===== src/rtl/rf_pkg.sv =====
// Shared widths, payload types and grant encoding for the register-file write path.
package rf_pkg;

    localparam int unsigned DATA_W = 16;
    localparam int unsigned NREGS  = 16;
    localparam int unsigned SEL_W  = 4;

    typedef logic [SEL_W-1:0]  rf_sel_t;
    typedef logic [DATA_W-1:0] rf_data_t;

    typedef enum logic {
        GRANT_A = 1'b0,
        GRANT_B = 1'b1
    } grant_t;

endpackage : rf_pkg


===== src/rtl/rr_arb2.sv =====
// Two-way round-robin arbiter: req[0]=A, req[1]=B; a tie goes to whoever did not win last.
module rr_arb2
    import rf_pkg::*;
(
    input  logic       clk,
    input  logic       rst,
    input  logic [1:0] req,
    output logic [1:0] gnt
);

    grant_t last_q;
    grant_t last_d;

    // Last-grant register; reset to B so A wins the first tie.
    always_ff @(posedge clk or posedge rst) begin
        if (rst) begin
            last_q <= GRANT_B;
        end else begin
            last_q <= last_d;
        end
    end

    // Grant decode and pointer update; depends only on req and last_q.
    always_comb begin
        gnt    = 2'b00;
        last_d = last_q;
        unique case (req)
            2'b01:   gnt = 2'b01;
            2'b10:   gnt = 2'b10;
            2'b11:   gnt = (last_q == GRANT_B) ? 2'b01 : 2'b10;
            default: gnt = 2'b00;
        endcase
        if (gnt[0]) begin
            last_d = GRANT_A;
        end else if (gnt[1]) begin
            last_d = GRANT_B;
        end
    end

endmodule : rr_arb2


===== src/rtl/rf_write_scheduler.sv =====
// Shares the register-file write port between two writeback requesters and tracks per-register busy state.
module rf_write_scheduler
    import rf_pkg::*;
(
    input  logic     clk,
    input  logic     rst,
    input  logic     a_valid,
    input  rf_sel_t  a_sel,
    input  rf_data_t a_data,
    output logic     a_ready,
    input  logic     b_valid,
    input  rf_sel_t  b_sel,
    input  rf_data_t b_data,
    output logic     b_ready,
    input  logic     rsv_valid,
    input  rf_sel_t  rsv_sel,
    input  rf_sel_t  chk_sel1,
    input  rf_sel_t  chk_sel2,
    output logic     chk_busy1,
    output logic     chk_busy2,
    output logic     rf_we,
    output rf_sel_t  rf_sel_in,
    output rf_data_t rf_in
);

    logic [1:0]       req;
    logic [1:0]       gnt;
    logic [NREGS-1:0] busy_q;
    logic [NREGS-1:0] busy_d;

    assign req = {b_valid, a_valid};

    rr_arb2 u_arb (
        .clk (clk),
        .rst (rst),
        .req (req),
        .gnt (gnt)
    );

    assign a_ready = gnt[0];
    assign b_ready = gnt[1];

    // Output register: a handshake loads the write; sel/data hold when idle.
    always_ff @(posedge clk or posedge rst) begin
        if (rst) begin
            rf_we     <= 1'b0;
            rf_sel_in <= '0;
            rf_in     <= '0;
        end else begin
            rf_we <= |gnt;
            if (gnt[0]) begin
                rf_sel_in <= a_sel;
                rf_in     <= a_data;
            end else if (gnt[1]) begin
                rf_sel_in <= b_sel;
                rf_in     <= b_data;
            end
        end
    end

    // Scoreboard next state: clear on regfile write, then set so a new reservation wins.
    always_comb begin
        busy_d = busy_q;
        if (rf_we) begin
            busy_d[rf_sel_in] = 1'b0;
        end
        if (rsv_valid) begin
            busy_d[rsv_sel] = 1'b1;
        end
    end

    // Scoreboard register.
    always_ff @(posedge clk or posedge rst) begin
        if (rst) begin
            busy_q <= '0;
        end else begin
            busy_q <= busy_d;
        end
    end

    assign chk_busy1 = busy_q[chk_sel1];
    assign chk_busy2 = busy_q[chk_sel2];

endmodule : rf_write_scheduler


===== config.mk =====
export PLATFORM = asap7
export DESIGN_NAME = rf_write_scheduler
export DESIGN_NICKNAME = d
export VERILOG_FILES = /design/src/rtl/rf_pkg.sv /design/src/rtl/rr_arb2.sv /design/src/rtl/rf_write_scheduler.sv
export SDC_FILE = /design/constraint.sdc
export NUM_CORES = 1
export LEC_CHECK = 0
export ABC_AREA = 1
export ABC_CLOCK_PERIOD_IN_PS = 110
export BUFFER_PORTS_ARGS = -buffer_cell BUFx2_ASAP7_75t_R
export CAP_MARGIN = 20
export CORE_MARGIN = 1.5
export CORE_UTILIZATION = 48
export CORNER = BC
export CTS_BUF_LIST = BUFx16f_ASAP7_75t_R
export DETAILED_ROUTE_END_ITERATION = 10
export GPL_TIMING_DRIVEN = 0
export PLACE_DENSITY = 0.81
export SLEW_MARGIN = 20
export SYNTH_ARGS = -nofsm -noshare
export SYNTH_HDL_FRONTEND = slang
export SYNTH_SLANG_ARGS = --single-unit

===== constraint.sdc =====
# times in ps, capacitances in fF
create_clock -name clk -period 110 [get_ports clk]
set_input_delay 0 -clock clk [delete_from_list [all_inputs] [get_ports clk]]
set_output_delay 0 -clock clk [all_outputs]
set_load 5 [all_outputs]

# Word level (Yosys, flattened, before mapping)
# Cells that the tools add are included.
word_totals:
  regBits: 38
op_classes:
  order_cmp: 6
  n_eq_ne: 3
  mux: 18
  n_bitwise: 3
  n_reduce_logical: 4
ops:
  columns: ["cell", "n"]
  rows:
  - ["$mux 16", 4]
  - ["$lt 4x5->1 const B", 4]
  - ["$and 16x16->16", 1]
  - ["$not 16->16", 1]
  - ["$or 16x16->16", 1]
  - ["$bmux 1 s4", 2]
  - ["$demux 1 s4", 2]
  - ["$ge 4x1->1 const B", 2]
  - ["$mux 4", 2]
  - ["$mux 1", 6]
  - ["$pmux 2 s3", 1]
  - ["$eq 2x2->1 const B", 2]
  - ["$eq 2x1->1 const B", 1]
  - ["$logic_and 1x1->1", 2]
  - ["$mux 2", 1]
  - ["$reduce_bool 2->1", 1]
  - ["$reduce_or 2->1", 1]

# Longest topological paths before layout
# Gate-level depths: netlist of run 1.
logic_depth:
  word_depth: 9
  mapped_depth: 7
  mapped_depth_nobuf: 6

# Hierarchy
# A second synthesis of run 1 with hierarchy kept.
hier_totals:
  cells_unflattened: 253
  area_unflattened_um2: 34.321
by_module_without_submodules:
  columns: ["mod", "n_inst", "cells_per_inst", "area_per_inst_um2", "seq_area_each_um2"]
  rows:
  - ["rf_write_scheduler", 1, 244, 33.228, 14.026]
  - ["rr_arb2", 1, 9, 1.094, 0.379]

# Worst setup path after synthesis of run 1
# Ideal clock, no wire load.
synth_path:
  kind: "register -> register"
  start: "register rf_sel_in[0]"
  end: "register busy_q[13]"
  setup_ps: 6.4
  t_arrival_ps: 131.3
  t_required_ps: 103.6
  path_slack_ps: -27.6
  path_stages_with_launch: 5
  cell_sequence: "DFFASRHQNx1 > INVx1 > AND3x1 > AO21x1 > OAI21x1"
synth_between:
  elab_chain_len: 9
  word_cells_on_any_way: 10
  cone_classes: "order compare: 2; mux: 4; bitwise: 3; reduce/logical: 1"
synth_lines:
  columns: ["element", "line_no", "text"]
  rows:
  - ["from (decl)", "rf_write_scheduler.sv:22", "output rf_sel_t rf_sel_in,"]
  - ["from (signal assigned)", "rf_write_scheduler.sv:52", "rf_sel_in <= a_sel;"]
  - ["from (signal assigned)", "rf_write_scheduler.sv:55", "rf_sel_in <= b_sel;"]
  - ["$lt 4x5->1 (implied by the code) or $ge 4x1->1 (tied branches)", "rf_write_scheduler.sv:65", "busy_d[rf_sel_in] = 1'b0;"]
  - ["$logic_and 1x1->1 (implied by the code)", "rf_write_scheduler.sv:65", null]
  - ["$mux 1 (implied by the code)", "rf_write_scheduler.sv:65", null]
  - ["$demux 1 s4 (*)", "rf_write_scheduler.sv:65", null]
  - ["$not 16->16 (no source line) (*)", null, null]
  - ["$and 16x16->16 (no source line) (*)", null, null]
  - ["$mux 16 (*)", "rf_write_scheduler.sv:64", "if (rf_we) begin"]
  - ["$or 16x16->16 (no source line)", null, null]
  - ["$mux 16 (*)", "rf_write_scheduler.sv:67", "if (rsv_valid) begin"]
  - ["net busy_d[13]", "rf_write_scheduler.sv:29", "logic [NREGS-1:0] busy_d;"]
  - ["to (signal assigned)", "rf_write_scheduler.sv:77", "busy_q <= busy_d;"]
  - ["to (decl)", "rf_write_scheduler.sv:28", "logic [NREGS-1:0] busy_q;"]
# Mark *: on every way through the listed nets, which the timed path passes. The rest lies on a longest branch.
# A chain may end at the register's enable or synchronous reset.

# Worst setup path after layout of run 1
layout_path:
  start: "register busy_q[5]"
  end: "output port chk_busy1"
layout_between:
  elab_chain_len: 2
layout_lines:
  columns: ["element", "line_no", "text"]
  rows:
  - ["$bmux 1 s4", "rf_write_scheduler.sv:81", "assign chk_busy1 = busy_q[chk_sel1];"]
  - ["$mux 1 (implied by the code)", "rf_write_scheduler.sv:81", null]
  - ["to (decl)", "rf_write_scheduler.sv:19", "output logic chk_busy1,"]
# No other way between the ends. The select of a mux whose other input is x is not followed.

==> results.json, run 1 <==
{
  "ant_nets": 0,
  "post_drt_wl_per_cell_um": 2.532,
  "clock_skew_ps": 2.232,
  "pre_cts_ws_ps": -24.32,
  "wl_m4_um": 235,
  "num-nets-final": 582,
  "gp_congestion": 0.5351,
  "drv_slew": 0,
  "crit_required_ps": 110,
  "hold_viol_final": 0,
  "vdd_ir_drop_max_uv": 12900,
  "drv_cap": 0,
  "initial_utilization": 0.5023,
  "dr.pass1.iters": 4,
  "synth-seq-cells": 38,
  "switching_share": 0.3719,
  "fin_cells": 588,
  "max_freq_ghz": 6.443,
  "nFillCells": 234,
  "avgSynthCellArea_um2": 0.1354,
  "p_per_area_nw_per_um2": 41260,
  "final_cell_mix": "BUFx2, BUFx3, AOI21x1",
  "io_buffers": 78,
  "wl_m3_um": 735,
  "detail_route.vias_per_cell": 7.002,
  "r2r_start": "u_arb.last_q",
  "hold_slack_ps": 3.189,
  "first_iter_violations": 58,
  "grt_use_m2": 0.2170,
  "die_h_um": 11.73,
  "area_growth_pct": 65.66,
  "gr-total-overflow": 0,
  "placed_area_um2": 46.26,
  "setup.worst_path.end_class": "primary output",
  "switching_power_uw": 929.0,
  "synth_area_um2": 36.55,
  "ys_types": 22,
  "drc": 0,
  "htree_levels": 2,
  "grt_usage": 0.1101,
  "m3_usage": 0.2386,
  "diodes": 0,
  "rrSetupSlack_ps": -43,
  "synthArstFlopShare": 1.000,
  "clk_pin_slew_ps": 10,
  "min_to": "u_arb.last_q",
  "place_inst": 449,
  "grt_pass1_vias": 3640,
  "use_m4": 0.04413,
  "drive_gt1_frac": 0.4886,
  "grt_first_pass_wirelength_mm": 1.925,
  "cts_tree": "built",
  "cts_made_buffers": 5,
  "rsz0062_at_grt": "yes",
  "path_class": "reg2out",
  "tightest_slew_ps": 62.68,
  "clkPwrFrac": 0.265,
  "dp_hpwl_um": 673.5,
  "cts_root_buffer": "BUFx16f",
  "clk_path_buf_depth": 2,
  "die-area_um2": 137.5,
  "min_path_cells": 4,
  "fin_ws_ps": -45.21,
  "postSynthCellCount": 270,
  "run_status": "complete, but fails checks",
  "violations": "negative setup slack",
  "relSlewSlack": 0.8041,
  "p_leak_uw": 0.03111,
  "yosys_most_used_dff": "DFFASRHQNx1",
  "routed_wirelength_mm": 1.489,
  "r2r-end": "rf_in[8]",
  "cp-start-kind": "register",
  "wirelength_m2_um": 428,
  "rows": 31,
  "combPwrFrac": 0.426,
  "fin_crit_sh": 1.411,
  "layout_commonest_cell": "BUFx2",
  "seq_power_share": 0.309,
  "crit_arrival_ps": 155,
  "hp-class": "in2reg",
  "seq_area_frac_synth": 0.3941,
  "worst_skew_pair.late_latency_ps": 32,
  "hp-start": "a_valid",
  "fin_crit_ps": 155.2,
  "setup-violations-final": 49,
  "die_x_um": 11.73,
  "core_area_um2": 72.77,
  "boundaryPins": 82,
  "clkSinkCount": 38,
  "grt_max_degree": 19,
  "fin_area_um2": 60.55,
  "vias": 4117,
  "yosysWarnings": 1,
  "internal_power_uw": 1569,
  "gr-max-usage-layer": "M3",
  "cp_max_fo": 3,
  "reg2regPathDepth": 7
}
flip-flops by register name (all words and copies together), names as in the netlist:
name	count
rf_we	1
rf_in	16
rf_sel_in	4
u_arb.last_q	1
busy_q	16
repair_timing:
item / in CTS / in global routing
pin swaps: 21 / 20
hold endpoints to repair: 39 / 0
setup buffers: 24 / 17
hold buffers: 89 / 0
setup endpoints to repair: 46 / 59
resized for setup: 36 / 13
cloned: 1 / 0
how the worst max path moves through the flow:
| stage | start | endpoint | slack, ps |
|---|---|---|---|
| floorplan | rf_sel_in[2] | busy_q[10] | -23 |
| global placement | rst | u_arb.last_q | -26 |
| detailed placement | rf_sel_in[0] | busy_q[11] | -24 |
| CTS | busy_q[12] | chk_busy2 | -44 |
| global route | busy_q[12] | chk_busy1 | -52 |
| finish | busy_q[5] | chk_busy1 | -45 |
logic make-up after synthesis:
| group | share of synthesized area |
|---|---|
| and+or+nand+nor | 0.1707 |
| other | 0.001197 |
| buffers and inverters | 0.09972 |
| AOI/OAI and AO/OA | 0.3343 |
| DFF | 0.3941 |
critical path, cell delays in order (launching register included):
cell         delay (ps)
DFFASRHQNx1          51
NAND2x1              18
AOI21x1              12
OAI21x1               7
NAND2x1               8
NAND2x1              10
BUFx3                17
power by group through the flow:
stage                     combinational, uW  clock (uW)  sequential (uW)
after detailed placement                731           0              778
after floorplan                         585           0              749
after global placement                  715           0              779
final                                  1060         661              772
after global routing                   1090         669              776
after CTS                               928         645              765
synthesized netlist by cell type, types with 4 or more instances:
library cell / instances / area, um2
INVx1: 35 / 1.531
AND3x1: 5 / 0.4374
BUFx3: 7 / 0.6124
OAI22x1: 20 / 2.916
DFFASRHQNx1: 38 / 14.41
OAI21x1: 20 / 2.333
AO21x1: 19 / 1.662
OR3x1: 4 / 0.3499
AOI21x1: 42 / 4.899
INVx2: 5 / 0.2916
AND2x2: 4 / 0.3499
NOR2x1: 30 / 2.624
NAND2x1: 26 / 2.274
per-stage QoR:
step,setup TNS (ps),utilization,total power [uW]
CTS,-964.8,0.8028,2338
finish,-1400,0.8321,2498
floorplan,-592.0,-,1335
global route,-1433,0.8321,2534
detailed placement,-713.1,0.6357,1509
global placement,-696.7,0.6305,1494
cell type report:
type | instances | area (um2) | area share
tie cells | 38 | 1.662 | 0.02745
clock inverters | 3 | 0.1895 | 0.003130
clock buffers | 5 | 1.604 | 0.02649
well taps | 62 | 1.808 | 0.02986
inverters | 41 | 1.968 | 0.03251
plain buffers | 14 | 1.983 | 0.03275
flip-flops and latches | 38 | 14.41 | 0.2379
multi-input cells | 176 | 18.94 | 0.3128
repair buffers | 211 | 17.99 | 0.2971
routing by layer:
metal / vias up / share of wire
M1: 1363 / -
M2: 2143 / 0.29
M3: 528 / 0.49
M4: 83 / 0.16
M5: 0 / 0.060
M6: 0 / 0
M7: - / 0
No activity file was read; power rests on OpenSTA's default activity.
==> run 2, diff against run 1 <==
- PLACE_DENSITY: 0.81 -> 0.82
- SYNTH_HIERARCHICAL: unset -> 1
- SYNTH_MINIMUM_KEEP_SIZE: unset -> 0
==> run 2 against run 1 <==
  * The run still ends with negative setup slack unresolved
  * Combinational power grew 11%
  * First-iteration DRC count is 100% higher
  * Clock power down 3%
  * Core utilization decreased by 4.0 points
  * Die area down 4.6%
  * Routed wire length down 20%
  * Critical path type is now reg2reg
==> results.json, run 2 <==
{
  "run_status": "complete, but fails checks",
  "ys_types": 23,
  "clkSinkCount": 38,
  "violations": "negative setup slack",
  "min_path_cells": 3,
  "gp_congestion": 0.5545,
  "ant_nets": 0,
  "rows": 30,
  "internal_power_uw": 1709,
  "vdd_ir_drop_max_uv": 16650,
  "cp-start-kind": "register",
  "synthTopCellsByCount": "INVx1, DFFASRHQNx1, AND2x2, AOI21x1, OAI21x1",
  "cts_made_buffers": 5,
  "die_h_um": 11.46,
  "drv_cap": 0,
  "first_iter_violations": 117,
  "avgSynthCellArea_um2": 0.1357,
  "rsz0062_at_grt": "yes",
  "fin_area_um2": 54.03,
  "yosys_most_used_dff": "DFFASRHQNx1",
  "synth_area_um2": 34.32,
  "placed_area_um2": 43.42,
  "nFillCells": 240,
  "rrSetupSlack_ps": -52,
  "max_freq_ghz": 6.177,
  "num-nets-final": 525,
  "core_area_um2": 68.23,
  "setup.worst_path.end_class": "register",
  "top_regs": "busy_q (16), rf_in (16), rf_sel_in (4)",
  "grt_pass1_vias": 3156,
  "yosysTopAreaCell": "DFFASRHQNx1",
  "diodes": 0,
  "synth_most_common_cell": "INVx1",
  "initial_utilization": 0.5030,
  "r2r-end": "rf_in[12]",
  "clkPwrFrac": 0.238,
  "cts_root_buffer": "BUFx16f",
  "fin_ws_ps": -51.88,
  "clock_skew_ps": 2.749,
  "grt_max_degree": 38,
  "boundaryPins": 82,
  "min_to": "busy_q[13]",
  "area_growth_pct": 57.44,
  "p_leak_uw": 0.02744,
  "switching_power_uw": 989.4,
  "detail_route.vias_per_cell": 6.524,
  "hp-class": "in2reg",
  "layout_commonest_cell": "BUFx2",
  "drc": 0,
  "dr.pass1.iters": 4,
  "power_uw": 2699,
  "crit_required_ps": 127,
  "vias": 3451,
  "drv_slew": 0,
  "p_per_area_nw_per_um2": 49950,
  "reg2regPathDepth": 6,
  "routed_wirelength_mm": 1.192,
  "worst_skew_pair.late_latency_ps": 32,
  "synth-seq-cells": 38,
  "yosysWarnings": 33,
  "synthArstFlopShare": 1.000,
  "register_area_um2": 14.41,
  "postSynthCellCount": 253,
  "tightest_slew_ps": 76.97,
  "clk_pin_slew_ps": 8,
  "relSlewSlack": 0.7595,
  "fin_crit_ps": 161.9,
  "final_cell_mix": "BUFx2, DFFASRHQNx1, TIEHIx1",
  "gr-total-overflow": 0,
  "dp_hpwl_um": 625.5,
  "io_buffers": 77,
  "hp-start": "rsv_sel[0]",
  "path_class": "reg2reg",
  "setup-violations-final": 47,
  "seq_area_frac_synth": 0.4197,
  "combPwrFrac": 0.436,
  "cts_tree": "built",
  "grt_first_pass_wirelength_mm": 1.588,
  "r2r_start": "u_arb/last_q",
  "drive_gt1_frac": 0.5224,
  "post_drt_wl_per_cell_um": 2.253,
  "synth_area_leaders": "DFFASRHQNx1, AO221x1, AOI21x1, OAI21x1, AND2x2",
  "die-area_um2": 131.2,
  "hold_viol_final": 0,
  "htree_levels": 2,
  "clk_path_buf_depth": 2,
  "seq_power_share": 0.325,
  "cp_max_fo": 5,
  "switching_share": 0.3666,
  "multi_input_area_um2": 16.48,
  "crit_arrival_ps": 179,
  "grt_usage": 0.09281,
  "die_x_um": 11.46,
  "synth.top_cell.area_share": 0.4197,
  "fin_crit_sh": 1.472
}
## run 2: cell count changes after synthesis, sizes merged, moves of 10 or more
| cell | previous run | this run |
|---|---|---|
| INV | 41 | 51 |
| AOI21 | 42 | 24 |
| NOR2 | 30 | 10 |
| AO221 | 0 | 20 |
| AND2 | 4 | 25 |
| OAI22 | 20 | 0 |
## run 2: what timing repair did
action | CTS | global route
cloned | 2 | 2
resized for setup | 31 | 18
setup buffers | 10 | 9
pin swaps | 21 | 5
endpoints found under the setup margin | 46 | 46
endpoints found under the hold margin | 28 | 0
hold buffers | 70 | 0
## run 2: worst max-delay path: stages, from the launching register on
cell and delay, ps:
DFFASRHQNx1 54, NAND2x2 13, NAND2x2 17, INVx2 10, NOR2x2 12, BUFx3 17
AO221x1 21
## run 2: worst max-delay path by stage
stage | start | end | slack (ps) | cells after the start
final | u_arb/last_q | rf_in[12] | -52 | 6
after global routing | u_arb/last_q | rf_in[1] | -54 | 6
after floorplan | u_arb/last_q | rf_in[0] | -45 | 4
after detailed placement | u_arb/last_q | rf_sel_in[2] | -43 | 5
after CTS | busy_q[4] | chk_busy2 | -42 | 6
after global placement | u_arb/last_q | rf_in[15] | -42 | 5
## run 2: cell families (layout without fill, tap and decap cells)
kind of cell / count (synthesis) / after routing / synth area share
simple gates: 64 / 64 / 0.1720
flops: 38 / 38 / 0.4197
compound gates: 88 / 88 / 0.2982
other cells: 2 / 38 / 0.002549
buf+inv: 61 / 241 / 0.1075
## run 2: cell type report
class                      count  area share
buffer                        10     0.02375
clock buffer                   5     0.02968
clock inverter                 3    0.002968
inverter                      51     0.05073
multi-input combinational    152      0.3049
sequential                    38      0.2666
tap                           60     0.03238
tie                           38     0.03076
timing repair buffer         172      0.2582
## run 2: through the flow
stage | setup TNS [ps] | hold WS (ps) | setup slack (ps) | instances | utilization
2_1_floorplan | -1177 | -15.84 | -44.75 | 289 | -
3_3_place_gp | -1077 | -1.091 | -42.10 | 426 | 0.6363
3_5_place_dp | -1129 | -0.3058 | -42.79 | 426 | 0.6363
4_1_cts | -1230 | 0.2325 | -41.60 | 516 | 0.7626
5_1_grt | -1643 | 2.312 | -54.36 | 529 | 0.7919
6_report | -1557 | 1.486 | -51.88 | 529 | 0.7919
## run 2: layer usage
| layer | wire [um] | vias up | global-route usage |
|---|---|---|---|
| M5 | 52 | 0 | 0.02158 |
| M2 | 347 | 1804 | 0.1743 |
| M7 | 0 | - | 0 |
| M4 | 161 | 57 | 0.04035 |
| M1 | - | 1221 | - |
| M6 | 0 | 0 | 0 |
| M3 | 630 | 369 | 0.2110 |
## run 2: power by group through the flow
stage | logic [uW] | registers, uW | clock network (uW)
floorplan | 704 | 849 | 0
global placement | 856 | 881 | 0
detailed placement | 864 | 884 | 0
CTS | 1040 | 873 | 633
global route | 1210 | 883 | 653
finish | 1180 | 878 | 643
==> run 3, diff against run 2 <==
- ABC_CLOCK_PERIOD_IN_PS: 110 -> 160
- CORE_UTILIZATION: 48 -> 50
- PLACE_DENSITY: 0.82 -> 0.81
- clock period: 110 -> 160 ps (I/O delays scaled with it)
==> run 3 against run 2 <==
  * The run ends with negative hold slack unresolved
  * Design area down 5.3%
  * Final cell count down 3.2%
  * Via count decreased by 6.0%
  * Die area is 2.9% lower
  * Routed wire length down 14%
==> results.json, run 3 (same netlist as run 2, synthesis figures left out) <==
{
  "fin_cells": 512,
  "io_buffers": 77,
  "rrSetupSlack_ps": 3,
  "detail_route.vias_per_cell": 6.336,
  "setup.worst_path.end_class": "register",
  "startpoint": "u_arb/last_q",
  "vdd_ir_drop_max_uv": 10600,
  "die_x_um": 11.29,
  "dp_hpwl_um": 615.9,
  "ant_nets": 0,
  "routed_wirelength_mm": 1.023,
  "p_per_area_nw_per_um2": 33880,
  "max_freq_ghz": 6.355,
  "run_status": "complete, but fails checks",
  "drc": 0,
  "post_drt_wl_per_cell_um": 1.998,
  "cts_tree": "built",
  "setup-violations-final": 0,
  "fin_crit_sh": 0.9835,
  "drv_slew": 0,
  "grt_max_degree": 38,
  "area_growth_pct": 49.11,
  "violations": "negative hold slack",
  "cp_max_fo": 10,
  "diodes": 0,
  "dr.pass1.iters": 4,
  "drive_gt1_frac": 0.4779,
  "first_iter_violations": 83,
  "clk_path_buf_depth": 2,
  "vias": 3244,
  "hp-class": "in2reg",
  "cp-start-kind": "register",
  "grt_first_pass_wirelength_mm": 1.447,
  "die_h_um": 11.29,
  "r2r_start": "u_arb/last_q",
  "cts_root_buffer": "BUFx16f",
  "critPathSlowestCell": "DFFASRHQNx1",
  "top_regs": "busy_q (16), rf_in (16), rf_sel_in (4)",
  "crit_required_ps": 176,
  "slowest_delay_ps": 53,
  "core_area_um2": 66.92,
  "clock_skew_ps": 1.924,
  "fin_crit_ps": 157.4,
  "tightest_slew_ps": 55.15,
  "path_class": "reg2reg",
  "cts_made_buffers": 5,
  "clk_pin_slew_ps": 10,
  "final_cell_mix": "BUFx2, INVx1, DFFASRHQNx1, TIEHIx1, AND2x2",
  "gp_congestion": 0.5667,
  "initial_utilization": 0.5129,
  "pre_cts_ws_ps": 1.909,
  "drv_cap": 0,
  "fin_ws_ps": 2.644,
  "relSlewSlack": 0.8277,
  "grt_usage": 0.09103,
  "hp-start": "rsv_sel[0]",
  "place_inst": 426,
  "num-nets-final": 508,
  "grt_pass1_vias": 3020,
  "htree_levels": 2,
  "placed_area_um2": 43.32,
  "worst_skew_pair.late_latency_ps": 31,
  "gr-total-overflow": 0,
  "p_leak_uw": 0.02467,
  "fin_area_um2": 51.18,
  "boundaryPins": 82,
  "path_buf_inv": 1,
  "crit_family": "flip-flops",
  "hold_viol_final": 1,
  "path_cells": "AOI21x1 -> BUFx2 -> AND2x2 -> AO221x1",
  "hold_slack_ps": -0.1360,
  "rows": 30,
  "layout_commonest_cell": "BUFx2",
  "die-area_um2": 127.4,
  "clkSinkCount": 38,
  "crit_arrival_ps": 174
}
run 3: final timing paths:
| kind | end | cells past startpoint |
|---|---|---|
| max | rf_in[0] | 4 |
| min | busy_q[13] | 3 |
| max reg2reg | rf_in[0] | 4 |
| min reg2reg | busy_q[5] | 2 |
| max in group asynchronous | busy_q[1] | 6 |
| min in group asynchronous | rf_in[14] | 4 |
run 3: timing repair:
action	CTS	global route
setup buffers	0	6
endpoints found under the hold margin	26	0
setup endpoints to repair	0	22
resized for setup	0	6
hold buffers	70	0
run 3: metrics by stage:
stage	setup TNS (ps)	utilization	power (uW)
global placement	0	0.6473	1190
floorplan	0	-	1064
global route	-0.2697	0.7647	1771
finish	0	0.7647	1734
detailed placement	0	0.6473	1199
CTS	0	0.7499	1672
run 3: tightest hold or removal path, stage by stage:
cell and delay (ps):
BUFx2 13, NAND2x1 21, OAI21x1 9
run 3: area by class of cell:
class,count,area [um2]
Clock inverter,3,0.1604
Tie cell,38,1.662
Buffer,10,1.137
Sequential cell,38,14.41
Clock buffer,5,1.604
Inverter,51,2.610
Tap cell,60,1.750
Timing Repair Buffer,155,11.65
Fill cell,263,15.75
Multi-Input combinational cell,152,16.20
run 3: metal layers:
layer / share of wire / up-vias / global-route usage / wire (um)
M2: 0.28 / 1672 / 0.1710 / 283
M4: 0.15 / 54 / 0.03918 / 154
M7: 0 / - / 0 / 0
M5: 0.058 / 0 / 0.03154 / 59
M1: - / 1187 / - / -
M3: 0.51 / 331 / 0.1993 / 524
M6: 0 / 0 / 0 / 0
run 3: report_power, final:
group / leakage, uW / internal [uW] / switching [uW] / total, uW
Sequential: 0.00446 / 484 / 118 / 602
Combinational: 0.0185 / 325 / 367 / 691
Clock: 0.00171 / 289 / 152 / 441
Total: 0.0247 / 1100 / 636 / 1730
